===== config.mk =====
export PLATFORM = asap7
export DESIGN_NAME = background_loader
export DESIGN_NICKNAME = d
export VERILOG_FILES = /design/src/rtl/background_loader.sv
export SDC_FILE = /design/constraint.sdc
export NUM_CORES = 1
export LEC_CHECK = 0
export BUFFER_PORTS_ARGS = -buffer_cell BUFx2_ASAP7_75t_R
export CAP_MARGIN = 20
export CORE_MARGIN = 3
export CORE_UTILIZATION = 40
export CORNER = TC
export CTS_BUF_LIST = BUFx8_ASAP7_75t_R BUFx16f_ASAP7_75t_R
export DETAILED_ROUTE_END_ITERATION = 7
export GPL_TIMING_DRIVEN = 1
export PLACE_DENSITY = 0.64
export SLEW_MARGIN = 0
export SYNTH_ARGS = -nofsm -noshare
export SYNTH_HDL_FRONTEND = slang
export SYNTH_SLANG_ARGS = --single-unit

===== constraint.sdc =====
# times in ps, capacitances in fF
create_clock -name Clk -period 734 [get_ports Clk]
set_input_delay 36.7 -clock Clk [delete_from_list [all_inputs] [get_ports Clk]]
set_output_delay 36.7 -clock Clk [all_outputs]
set_load 0.5 [all_outputs]

===== src/rtl/background_loader.sv =====
// ---------------------------------------------------------------------------
// background_loader
//
// Purpose
//    Copies one complete background tile map from the background ROM into
//    the playfield/collision tile RAM when the game state machine asks for
//    it. One ROM read is issued per cycle. A delay line that matches the ROM
//    read latency carries each tile index forward, so the write strobe, the
//    write index and the returning ROM data all line up in the same cycle.
//    The copy runs at one tile per cycle with no bubbles.
//
// Ports
//    Clk               in   1            system clock
//    Reset_n           in   1            asynchronous active-low reset
//    load_background   in   1            single-cycle load request
//    background_select in   2            map number, sampled with the load
//    rom_addr          out  2+ADDR_W     {map_sel, tile_idx} to the ROM
//    rom_data          in   TILE_W       ROM data, ROM_LAT cycles after addr
//    wr_en             out  1            tile RAM write strobe
//    wr_addr           out  ADDR_W       tile RAM write index
//    wr_data           out  TILE_W       tile RAM write data (ROM data)
//    busy              out  1            copy in progress
//    done              out  1            single-cycle completion pulse
// ---------------------------------------------------------------------------
module background_loader #(
   parameter int H_TILES = 80,
   parameter int V_TILES = 60,
   parameter int ADDR_W  = 13,
   parameter int TILE_W  = 2,
   parameter int ROM_LAT = 2
) (
   input  logic                Clk,
   input  logic                Reset_n,
   input  logic                load_background,
   input  logic [1:0]          background_select,
   output logic [ADDR_W+1:0]   rom_addr,
   input  logic [TILE_W-1:0]   rom_data,
   output logic                wr_en,
   output logic [ADDR_W-1:0]   wr_addr,
   output logic [TILE_W-1:0]   wr_data,
   output logic                busy,
   output logic                done
);

   localparam int N = H_TILES * V_TILES;
   localparam logic [ADDR_W-1:0] LAST_IDX = ADDR_W'(N - 1);

   typedef enum logic [1:0] {
      IDLE   = 2'd0,
      ISSUE  = 2'd1,
      DRAIN  = 2'd2,
      FINISH = 2'd3
   } loaderState_t;

   loaderState_t state_q, state_d;

   logic [1:0]        mapSel_q, mapSel_d;
   logic [ADDR_W-1:0] idx_q, idx_d;

   // Each delay line stage holds a valid flag and the tile index that was
   // issued to the ROM. The last stage is aligned with rom_data.
   logic [ROM_LAT-1:0]             dlValid_q, dlValid_d;
   logic [ROM_LAT-1:0][ADDR_W-1:0] dlIdx_q, dlIdx_d;

   logic issuing;
   logic lastWrite;

   // A ROM read is issued in every ISSUE cycle. lastWrite flags the cycle in
   // which the final tile index reaches the end of the delay line. In that
   // cycle the last write lands and the copy can finish.
   always_comb begin
      issuing   = (state_q == ISSUE);
      lastWrite = dlValid_q[ROM_LAT-1] && (dlIdx_q[ROM_LAT-1] == LAST_IDX);
   end

   // Next-state logic for the control FSM. A load request takes priority
   // in every state. From IDLE or FINISH it starts a copy. While a copy is
   // busy it restarts from tile 0 using the newly selected map. The index
   // counter stops at the last tile and never wraps.
   always_comb begin
      state_d  = state_q;
      mapSel_d = mapSel_q;
      idx_d    = idx_q;

      if (load_background) begin
         state_d  = ISSUE;
         mapSel_d = background_select;
         idx_d    = '0;
      end else begin
         case (state_q)
            IDLE: begin
               state_d = IDLE;
            end
            ISSUE: begin
               if (idx_q == LAST_IDX) begin
                  state_d = DRAIN;
               end else begin
                  idx_d = idx_q + ADDR_W'(1);
               end
            end
            DRAIN: begin
               if (lastWrite) begin
                  state_d = FINISH;
               end
            end
            FINISH: begin
               state_d = IDLE;
            end
            default: begin
               state_d = IDLE;
            end
         endcase
      end
   end

   // Next value of the latency-matching delay line. A load request empties
   // every stage. Writes still in flight from an interrupted copy are
   // dropped and never reach the RAM. Outside of ISSUE, empty entries are
   // shifted in so the pipeline drains by itself.
   always_comb begin
      dlValid_d = '0;
      dlIdx_d   = '0;
      if (!load_background) begin
         dlValid_d[0] = issuing;
         dlIdx_d[0]   = idx_q;
         for (int i = 1; i < ROM_LAT; i++) begin
            dlValid_d[i] = dlValid_q[i-1];
            dlIdx_d[i]   = dlIdx_q[i-1];
         end
      end
   end

   // State, map select, index counter and delay line registers. An
   // asynchronous reset aborts any copy in progress. All writes stop at
   // once and no completion pulse follows.
   always_ff @(posedge Clk or negedge Reset_n) begin
      if (!Reset_n) begin
         state_q   <= IDLE;
         mapSel_q  <= '0;
         idx_q     <= '0;
         dlValid_q <= '0;
         dlIdx_q   <= '0;
      end else begin
         state_q   <= state_d;
         mapSel_q  <= mapSel_d;
         idx_q     <= idx_d;
         dlValid_q <= dlValid_d;
         dlIdx_q   <= dlIdx_d;
      end
   end

   // Output decode. The ROM address is only driven during ISSUE. The write
   // side comes from the end of the delay line, and rom_data passes straight
   // through in the matching cycle. Address and data are forced to zero
   // outside the write window so the RAM bus stays quiet when idle.
   always_comb begin
      rom_addr = '0;
      if (issuing) begin
         rom_addr = {mapSel_q, idx_q};
      end

      wr_en   = dlValid_q[ROM_LAT-1];
      wr_addr = '0;
      wr_data = '0;
      if (dlValid_q[ROM_LAT-1]) begin
         wr_addr = dlIdx_q[ROM_LAT-1];
         wr_data = rom_data;
      end

      busy = (state_q == ISSUE) || (state_q == DRAIN);
      done = (state_q == FINISH);
   end

endmodule


==> metrics.yaml, run 1 <==
detailed_routing:
  routed_wl_um: 564
  detailed_routing_iteration_count_for_the_pre_antenna_repair_pass: 4
  post_drt_wl_per_cell_um: 1.69
  final_antenna_net_count: 0
  vias_per_cell: 5.53
  vias: 1843
  detail_route.drc_violations: 0
  drtIter0Drc: 54
floorplan:
  initial_utilization_pct: 41.8
  num_rows: 31
  die_height_um: 14.7
  io_pins: 40
  design.die.area_um2: 217
  die_width_um: 14.7
  design.core.area_um2: 72.8
cts:
  cts_tree: "built"
  cts_made_buffers: 5
  cts.reportedPaths.clkPinSlew_ps: 16
  clock_tree.buffer_depth: 2
  clock_sinks: 45
  setup_fix_bufs_post_cts: 0
  h-tree-depth: 2
  cts-hold-fix-buffers: 0
  cts.repair.resized: 0
  clock_latency_ps: 48
  cts.root.buffer_cell: "BUFx8"
timing:
  fin_skew_ps: 2.58
  maxSlewViolCount: 0
  timing.slew.headroom_pct: 39.2
  totalNegativeSetupSlack_ps: 0
  hold_viol_final: 0
  final_setup_violation_count: 0
  layout_worst_path_cycle_share_pct: 45.3
  max_freq_mhz: 3010
  period_needed_ps: 332
  grt_setup_unrepaired: "false"
  tightestPinTransition_ps: 195
worst_hold_path:
  hold_path_startpoint: "background_select[0]"
  hold-path-cell-count: 2
  min_delay_worst_endpoint: "mapSel_q[0]$_DFFE_PN0P_"
  min_delay_path_class: "input pin to register"
critical_path:
  critical_path_arrival_ps: 296
  critical_path.top_delay_family: "simple AND/OR/NAND/NOR gates"
  crit_path_cell_trace: "INVx1, NAND2x1, NOR2x1, BUFx2"
  critPathLaunchType: "register"
  crit_path_top_delay_cell: "NAND2x1"
  timing.critical_path.to_type: "primary output"
  critPathLaunch: "state_q[0]$_DFFE_PN0P_"
  worst_path_largest_cell_delay_ps: 78
  critical_path_peak_fanout: 11
  path_buf_inv: 2
  regToRegEndpoint: "idx_q[12]$_DFFE_PN0P_"
  worstPathRequired_ps: 697
  timing.reg2reg.worst_path_depth: 5
  type_of_the_worst_setup_path: "register to primary output"
  regToRegStartpoint: "idx_q[1]$_DFFE_PN0P_"
  worst-r2r-setup-slack_ps: 417
cells_and_area:
  area_growth_pct: 21.8
  instances_no_fill: 333
  share_of_final_layout_standard_cells_stronger_than_drive_strength_1_pct: 26.6
  num-fill-cells: 414
  most_common_library_cell_in_the_layout_ignoring_fill_and_taps: "NOR2x1"
  share_of_the_core_filled_with_cells_in_the_final_layout_pct: 50.9
  n_antenna_cell: 0
  layout_common_cells: "57 x NOR2x1, 45 x DFFASRHQNx1, 45 x TIEHIx1"
  final_nets: 278
  total_non_filler_cell_area_in_the_finished_layout_um2: 37.1
yosys:
  yosysTopAreaCellShare_pct: 56.1
  yosys.cell_types.count: 24
  synth_largest_area_cell: "DFFASRHQNx1"
  synth_area_um2: 30.4
  synth-async-reset-ratio_pct: 100
  postSynthAreaPerCell_um2: 0.158
  syn-instance-count: 193
  synth_flop_cell: "DFFASRHQNx1"
  synth.area.top_cells: "DFFASRHQNx1 56%, NOR2x1 16%, AND3x1 3.2%"
  synth_warnings: 1
  synth_seq_area_share_pct: 56.1
  synth.ff_latch_count: 45
placement:
  numPortBuffers: 39
  place_inst: 326
  place_congestion: 0.487
  placed_area_um2: 36.1
  detailed_placement_wirelength_estimate_um: 439
global_route:
  global_route_wire_length_before_repair_um: 868
  grt_start_max_net_pins: 46
  grt.overflow.total: 0
  grt_pass1_vias: 1632
  global_route.usage.total_pct: 3.16
status:
  run_status: "completed"
pwr:
  power_density_nw_per_um2: 2720
  vdd_drop_max_mv: 0.947
  fin_total_pwr_uw: 101
  power_leakage_uw: 0.0241
flow_run:
  max_cap_viol_count: 0
## layer usage
layer | wire length (um) | share of wire (%) | global-route usage (%) | vias up
M1 | - | - | - | 723
M3 | 264 | 47 | 5.92 | 84
M5 | 19 | 3.4 | 0.877 | 0
M7 | 0 | 0 | 0 | -
M2 | 214 | 38 | 6.47 | 1016
M4 | 66 | 12 | 2.28 | 20
M6 | 0 | 0 | 0 | 0
## worst max-delay path by stage
stage / end / slack, ps / cells past startpoint
floorplan: idx_q[12]$_DFFE_PN0P_ / 437 / 5
global placement: idx_q[12]$_DFFE_PN0P_ / 424 / 5
detailed placement: idx_q[12]$_DFFE_PN0P_ / 422 / 5
CTS: rom_addr[1] / 399 / 4
global route: rom_addr[13] / 385 / 4
finish: rom_addr[10] / 402 / 4
## through the flow
stage / setup slack [ps] / hold slack [ps]
3_3_place_gp: 424 / 49.6
6_report: 402 / 8.46
2_1_floorplan: 437 / 15.5
4_1_cts: 399 / 7.72
3_5_place_dp: 422 / 50.3
5_1_grt: 385 / 8.31
## kinds of logic (layout without fill, tap and decap cells)
kind of cell | after synthesis | after routing | synth area share, %
buffers and inverters | 23 | 57 | 4.70
AO/OA/AOI/OAI | 16 | 16 | 6.04
other | 1 | 45 | 0.144
AND/OR/NAND/NOR | 103 | 103 | 30.4
XOR/XNOR | 5 | 5 | 2.64
flip-flops | 45 | 45 | 56.1
## sequential cells by signal (all words and copies together) (netlist names)
register / flops
dlIdx_q: 26
idx_q: 13
dlValid_q: 2
mapSel_q: 2
state_q: 2
## power by group
group	leakage [uW]	switching, uW	total (uW)	internal, uW
logic	0.0162	5.97	8.67	2.69
clock network	0.00132	22.9	47.1	24.2
registers	0.00658	1.59	45.0	43.4
total	0.0241	30.5	101	70.2
## final cells by class
class | instances | area [um^2] | share of cell area [%]
repair buffers | 39 | 2.84 | 7.67
clock inverters | 2 | 0.131 | 0.354
clock buffers | 5 | 0.875 | 2.36
tie cells | 45 | 1.97 | 5.31
flip-flops and latches | 45 | 17.1 | 46.0
inverters | 11 | 0.481 | 1.30
well taps | 62 | 1.81 | 4.88
multi-input cells | 124 | 11.9 | 32.1
## worst reg2reg max path, stage delays in order, from the launching register on
cell	delay, ps
DFFASRHQNx1	85
OR4x1	53
OR5x1	67
OR3x1	41
XOR2x2	36
AND2x4	18
## cell usage after synthesis (all sizes together), types with 2 or more instances
cell type,n
OR3,2
OA211,4
AND2,9
XOR2,2
AND4,3
XNOR2,3
NOR2,57
INV,11
OA21,3
OR2,4
OAI21,2
OR5,2
OR4,6
DFFASRHQN,45
AO21,4
AND3,11
BUF,12
NAND2,9
Note: power is estimated with default switching activity, not from simulation.
==> inputs of run 2 (changes only) <==
--- a/config.mk
+++ b/config.mk
@@ -5,6 +5,7 @@
 export SDC_FILE = /design/constraint.sdc
 export NUM_CORES = 1
 export LEC_CHECK = 0
+export ABC_AREA = 1
 export BUFFER_PORTS_ARGS = -buffer_cell BUFx2_ASAP7_75t_R
 export CAP_MARGIN = 20
 export CORE_MARGIN = 3
@@ -13,7 +14,7 @@
 export CTS_BUF_LIST = BUFx8_ASAP7_75t_R BUFx16f_ASAP7_75t_R
 export DETAILED_ROUTE_END_ITERATION = 7
 export GPL_TIMING_DRIVEN = 1
-export PLACE_DENSITY = 0.64
+export PLACE_DENSITY = 0.65
 export SLEW_MARGIN = 0
 export SYNTH_ARGS = -nofsm -noshare
 export SYNTH_HDL_FRONTEND = slang
==> constraint.sdc (replaced) <==
# times in ps, capacitances in fF
create_clock -name Clk -period 300 [get_ports Clk]
set_input_delay 15 -clock Clk [delete_from_list [all_inputs] [get_ports Clk]]
set_output_delay 15 -clock Clk [all_outputs]
set_load 0.5 [all_outputs]
==> metrics.yaml, run 2 <==
placement:
  place_inst: 380
  placed_area_um2: 41.8
  place_congestion: 0.513
  numPortBuffers: 39
  detailed_placement_wirelength_estimate_um: 504
pwr:
  vdd_drop_max_mv: 3.24
  power_density_nw_per_um2: 8520
  power_leakage_uw: 0.0284
critical_path:
  worst-r2r-setup-slack_ps: 42
  regToRegEndpoint: "idx_q[11]$_DFFE_PN0P_"
  timing.critical_path.to_type: "register"
  timing.reg2reg.worst_path_depth: 8
  regToRegStartpoint: "idx_q[8]$_DFFE_PN0P_"
  type_of_the_worst_setup_path: "register to register"
  critPathLaunchType: "register"
  critical_path_arrival_ps: 291
  worstPathRequired_ps: 332
  critical_path_peak_fanout: 10
global_route:
  grt_pass1_vias: 1988
  global_route_wire_length_before_repair_um: 1020
  globalRoute.busiestLayer: "M2"
  grt_use_m3_pct: 6.59
  grt_start_max_net_pins: 46
  global_route.usage.total_pct: 3.31
  groute.layer.m2.usage_pct: 6.95
  grt_util_m4_pct: 1.37
  grt.overflow.total: 0
timing:
  tightestPinTransition_ps: 200
  period_needed_ps: 258
  fin_worst_hold_slack_ps: -0.896
  max_freq_mhz: 3870
  final_setup_violation_count: 0
  timing.slew.headroom_pct: 37.5
  layout_worst_path_cycle_share_pct: 86.2
  maxSlewViolCount: 0
  fin_skew_ps: 2.93
  grt_setup_unrepaired: "false"
  totalNegativeSetupSlack_ps: 0
  hold_viol_final: 3
cts:
  cts_made_buffers: 5
  cts_tree: "built"
  h-tree-depth: 2
  clock_tree.buffer_depth: 2
  cts.root.buffer_cell: "BUFx8"
  setup_fix_bufs_post_cts: 0
  cts.reportedPaths.clkPinSlew_ps: 18
  clock_latency_ps: 49
  clock_sinks: 45
yosys:
  synth.top_cells.by_count: "66 x NOR2x1, 45 x DFFASRHQNx1, 18 x NAND2x1"
  synth.area.top_cells: "DFFASRHQNx1 48%, NOR2x1 16%, NAND2x1 4.4%"
  postSynthAreaPerCell_um2: 0.153
  syn-instance-count: 232
  synth-async-reset-ratio_pct: 100
  synth_flop_cell: "DFFASRHQNx1"
  yosys.cell_types.count: 28
  synth_area_um2: 35.5
  synth_seq_area_share_pct: 48.0
  yosysMostFrequentCell: "NOR2x1"
  yosysTopAreaCellShare_pct: 48.0
  synth_largest_area_cell: "DFFASRHQNx1"
  synth_warnings: 1
  synth.ff_latch_count: 45
cells_and_area:
  n_antenna_cell: 0
  most_common_library_cell_in_the_layout_ignoring_fill_and_taps: "NOR2x1"
  instances_no_fill: 390
  largest-register: "dlIdx_q"
  final_nets: 328
  share_of_the_core_filled_with_cells_in_the_final_layout_pct: 49.9
  total_non_filler_cell_area_in_the_finished_layout_um2: 43.1
  num-fill-cells: 447
  reg.largest.list: "dlIdx_q x26, idx_q x13"
  share_of_final_layout_standard_cells_stronger_than_drive_strength_1_pct: 27.0
  area_growth_pct: 21.3
  layout_common_cells: "66 x NOR2x1, 45 x DFFASRHQNx1, 45 x TIEHIx1"
  largest_register_ffs: 26
detailed_routing:
  drtIter0Drc: 41
  routed_wl_um: 633
  m3WireLength_um: 309
  m4RoutedLength_um: 38
  vias_per_cell: 5.24
  detail_route.drc_violations: 0
  m2Wirelength_um: 256
  final_antenna_net_count: 0
  detailed_routing_iteration_count_for_the_pre_antenna_repair_pass: 2
  post_drt_wl_per_cell_um: 1.62
  vias: 2042
floorplan:
  design.core.area_um2: 86.3
  io_pins: 40
  die_width_um: 15.4
  design.die.area_um2: 238
  initial_utilization_pct: 41.2
  num_rows: 34
  die_height_um: 15.4
status:
  run_status: "finished, violations left"
  failed_checks: "hold timing"
flow_run:
  max_cap_viol_count: 0
worst_hold_path:
  min_delay_path_class: "input pin to asynchronous set/reset pin"
==> run 2: area by class of cell <==
cell class / instances / area, um^2 / share of cell area [%]
clock buffer: 5 / 0.875 / 2.03
clock inverter: 3 / 0.262 / 0.609
inverter: 21 / 1.08 / 2.51
multi-input combinational: 149 / 15.7 / 36.4
sequential: 45 / 17.1 / 39.6
tap: 68 / 1.98 / 4.60
tie: 45 / 1.97 / 4.57
timing repair buffer: 54 / 4.18 / 9.72
==> run 2: how the worst max path moves through the flow <==
stage,slack (ps),end,startpoint
after floorplan,53,idx_q[11]$_DFFE_PN0P_,idx_q[9]$_DFFE_PN0P_
after global placement,42,idx_q[11]$_DFFE_PN0P_,idx_q[8]$_DFFE_PN0P_
after detailed placement,38,idx_q[11]$_DFFE_PN0P_,idx_q[8]$_DFFE_PN0P_
after CTS,42,idx_q[11]$_DFFE_PN0P_,idx_q[8]$_DFFE_PN0P_
after global routing,29,idx_q[11]$_DFFE_PN0P_,idx_q[8]$_DFFE_PN0P_
final,42,idx_q[11]$_DFFE_PN0P_,idx_q[8]$_DFFE_PN0P_
==> run 2: routing by layer <==
metal	share of wire (%)	up-vias
M1	-	840
M2	40	1101
M3	49	77
M4	6.0	24
M5	4.6	0
M6	0	0
M7	0	-
==> run 2: power by group <==
group | switching, uW | leakage [uW] | internal (uW) | total (uW)
combinational | 67.2 | 0.0203 | 38.1 | 105
clock | 63.5 | 0.00150 | 61.9 | 125
sequential | 11.4 | 0.00658 | 125 | 136
==> run 2: cell families (layout without fill, tap and decap cells) <==
logic type,Yosys count,in the layout,share of synthesized area (%)
xor+xnor,5,5,2.26
flops,45,45,48.0
compound gates,27,27,8.38
simple gates,117,117,33.5
buf+inv,37,83,7.72
other cells,1,45,0.123
==> run 2: worst max-delay path, stage by stage, from the launching register on <==
cell	delay (ps)
DFFASRHQNx1	80
INVx2	26
NOR3x1	17
NAND2x1	22
OAI21x1	19
BUFx3	40
INVx4	14
NAND2x1	10
AOI21x1	12
==> run 2: repair_timing <==
action / in CTS / in global routing
gates resized for setup: 0 / 0
endpoints found under the setup margin: 0 / 0
hold buffers: 2 / 0
endpoints found under the hold margin: 2 / 0
==> run 2: per-stage QoR <==
step / worst slack [ps] / total power, uW
4_1_cts: 41.8 / 371
3_3_place_gp: 41.9 / 245
3_5_place_dp: 38.3 / 246
2_1_floorplan: 53.3 / 230
5_1_grt: 29.4 / 382
6_report: 41.5 / 367
==> inputs of run 3 (changes only) <==
--- a/config.mk
+++ b/config.mk
@@ -14,7 +14,6 @@
 export CTS_BUF_LIST = BUFx8_ASAP7_75t_R BUFx16f_ASAP7_75t_R
 export DETAILED_ROUTE_END_ITERATION = 7
 export GPL_TIMING_DRIVEN = 1
-export PLACE_DENSITY = 0.65
 export SLEW_MARGIN = 0
 export SYNTH_ARGS = -nofsm -noshare
 export SYNTH_HDL_FRONTEND = slang
==> metrics.yaml, run 3 (synthesized netlist as in run 2, its figures left out) <==
detailed_routing:
  detailed_routing_iteration_count_for_the_pre_antenna_repair_pass: 2
  detail_route.drc_violations: 0
  drtIter0Drc: 51
  routed_wl_um: 615
  vias_per_cell: 5.28
  final_antenna_net_count: 0
  vias: 2059
  post_drt_wl_per_cell_um: 1.58
floorplan:
  die_width_um: 15.4
  die_height_um: 15.4
  initial_utilization_pct: 41.2
  design.die.area_um2: 238
  design.core.area_um2: 86.3
  io_pins: 40
  num_rows: 34
placement:
  place_congestion: 0.500
  detailed_placement_wirelength_estimate_um: 486
  numPortBuffers: 39
critical_path:
  cpMostUsedCell: "BUFx3"
  timing.critical_path.to_type: "primary output"
  crit_path_top_delay_cell: "DFFASRHQNx1"
  critical_path_peak_fanout: 10
  worstPathRequired_ps: 285
  worst_path_largest_cell_delay_ps: 74
  critical_path_arrival_ps: 257
  critPathLaunchType: "register"
  type_of_the_worst_setup_path: "register to primary output"
  crit_path_cell_trace: "NAND2x2, BUFx3, BUFx3, NOR2x1, BUFx2"
worst_hold_path:
  min_delay_path_class: "input pin to asynchronous set/reset pin"
cells_and_area:
  most_common_library_cell_in_the_layout_ignoring_fill_and_taps: "NOR2x1"
  n_antenna_cell: 0
  layout_common_cells: "66 x NOR2x1, 45 x DFFASRHQNx1, 45 x TIEHIx1"
  final_nets: 329
  area_used_by_multi_input_combinational_logic_um2: 15.7
  largest-register: "dlIdx_q"
  num-fill-cells: 470
  share_of_final_layout_standard_cells_stronger_than_drive_strength_1_pct: 27.0
  reg.largest.list: "dlIdx_q x26, idx_q x13"
  area_growth_pct: 21.0
  largest_register_ffs: 26
  area.sequential_um2: 17.1
timing:
  layout_worst_path_cycle_share_pct: 90.6
  tightestPinTransition_ps: 197
  totalNegativeSetupSlack_ps: 0
  maxSlewViolCount: 0
  hold_viol_final: 0
  grt_setup_unrepaired: "false"
  max_freq_mhz: 3680
  period_needed_ps: 272
  fin_worst_hold_slack_ps: 0.428
  fin_skew_ps: 2.79
  final_setup_violation_count: 0
  timing.slew.headroom_pct: 38.3
pwr:
  share_clk_of_total_power_pct: 32.5
  share_seq_of_total_power_pct: 38.2
  power_leakage_uw: 0.0282
  power.internal_uw: 222
  power_switching_uw: 135
  power_density_nw_per_um2: 8330
  vdd_drop_max_mv: 2.87
  switching_share_pct: 37.8
  power.share.combinational_pct: 29.4
global_route:
  grt_start_max_net_pins: 46
  global_route_wire_length_before_repair_um: 991
  grt_pass1_vias: 1923
  global_route.usage.total_pct: 3.19
  grt.overflow.total: 0
cts:
  cts-hold-fix-buffers: 2
  cts.reportedPaths.clkPinSlew_ps: 16
  cts_tree: "built"
  cts.root.buffer_cell: "BUFx8"
  setup_fix_bufs_post_cts: 0
  h-tree-depth: 2
  cts.repair.resized: 0
  clock_latency_ps: 48
  cts_made_buffers: 5
  clock_tree.buffer_depth: 2
  clock_sinks: 45
status:
  run_status: "completed"
flow_run:
  max_cap_viol_count: 0
## run 3: cell count changes in the layout (fill, tap and decap cells not counted), sizes merged
cell	before	now
BUF	59	60
INV	24	23
## run 3: stage by stage
step / utilization [%] / total power, uW / setup slack (ps) / instances / instance area [um^2]
floorplan: - / 230 / 53.3 / 276 / 37.4
global placement: 48.5 / 245 / 42.4 / 381 / 41.8
detailed placement: 48.5 / 246 / 37.0 / 381 / 41.8
CTS: 49.8 / 362 / 23.9 / 390 / 43.0
global route: 49.8 / 374 / 15.2 / 390 / 43.0
finish: 49.8 / 358 / 28.2 / 390 / 43.0
## run 3: metal layers
layer	wire (um)	share of wire (%)	GRT usage [%]
M4	40	6.5	1.28
M5	29	4.7	1.31
M7	0	0	0
M3	291	47	6.18
M2	254	41	6.77
M6	0	0	0
## run 3: final timing paths
| kind | cells after the start | to | start | slack, ps |
|---|---|---|---|---|
| max | 5 | rom_addr[5] | state_q[1]$_DFFE_PN0P_ | 28 |
| min | 1 | dlIdx_q[25]$_DFF_PN0_ | Reset_n | 0.4 |
| max reg2reg | 8 | idx_q[11]$_DFFE_PN0P_ | idx_q[8]$_DFFE_PN0P_ | 42 |
| min reg2reg | 1 | dlIdx_q[19]$_DFF_PN0_ | dlIdx_q[6]$_DFF_PN0_ | 48 |
| max in group asynchronous | 1 | mapSel_q[1]$_DFFE_PN0P_ | Reset_n | 257 |
| min in group Clk | 3 | mapSel_q[1]$_DFFE_PN0P_ | background_select[1] | 3 |
## run 3: cell type report
type	count	area share, %
Clock buffer	5	2.04
Clock inverter	2	0.305
Inverter	21	2.51
Multi-Input combinational cell	149	36.4
Sequential cell	45	39.7
Tap cell	68	4.61
Tie cell	45	4.58
Timing Repair Buffer	55	9.81
## run 3: power by group through the flow
| stage | sequential, uW | clock [uW] | combinational, uW |
|---|---|---|---|
| after floorplan | 135 | 0 | 94.9 |
| after global placement | 139 | 0 | 106 |
| after detailed placement | 140 | 0 | 106 |
| after CTS | 137 | 119 | 107 |
| after global routing | 137 | 125 | 112 |
| final | 137 | 116 | 105 |
## run 3: critical path, delay by kind of cell, from the launching register on
kind,cells,cell delay [ps]
buffers and inverters,3,93
flip-flops,1,74
AND/OR/NAND/NOR,2,41
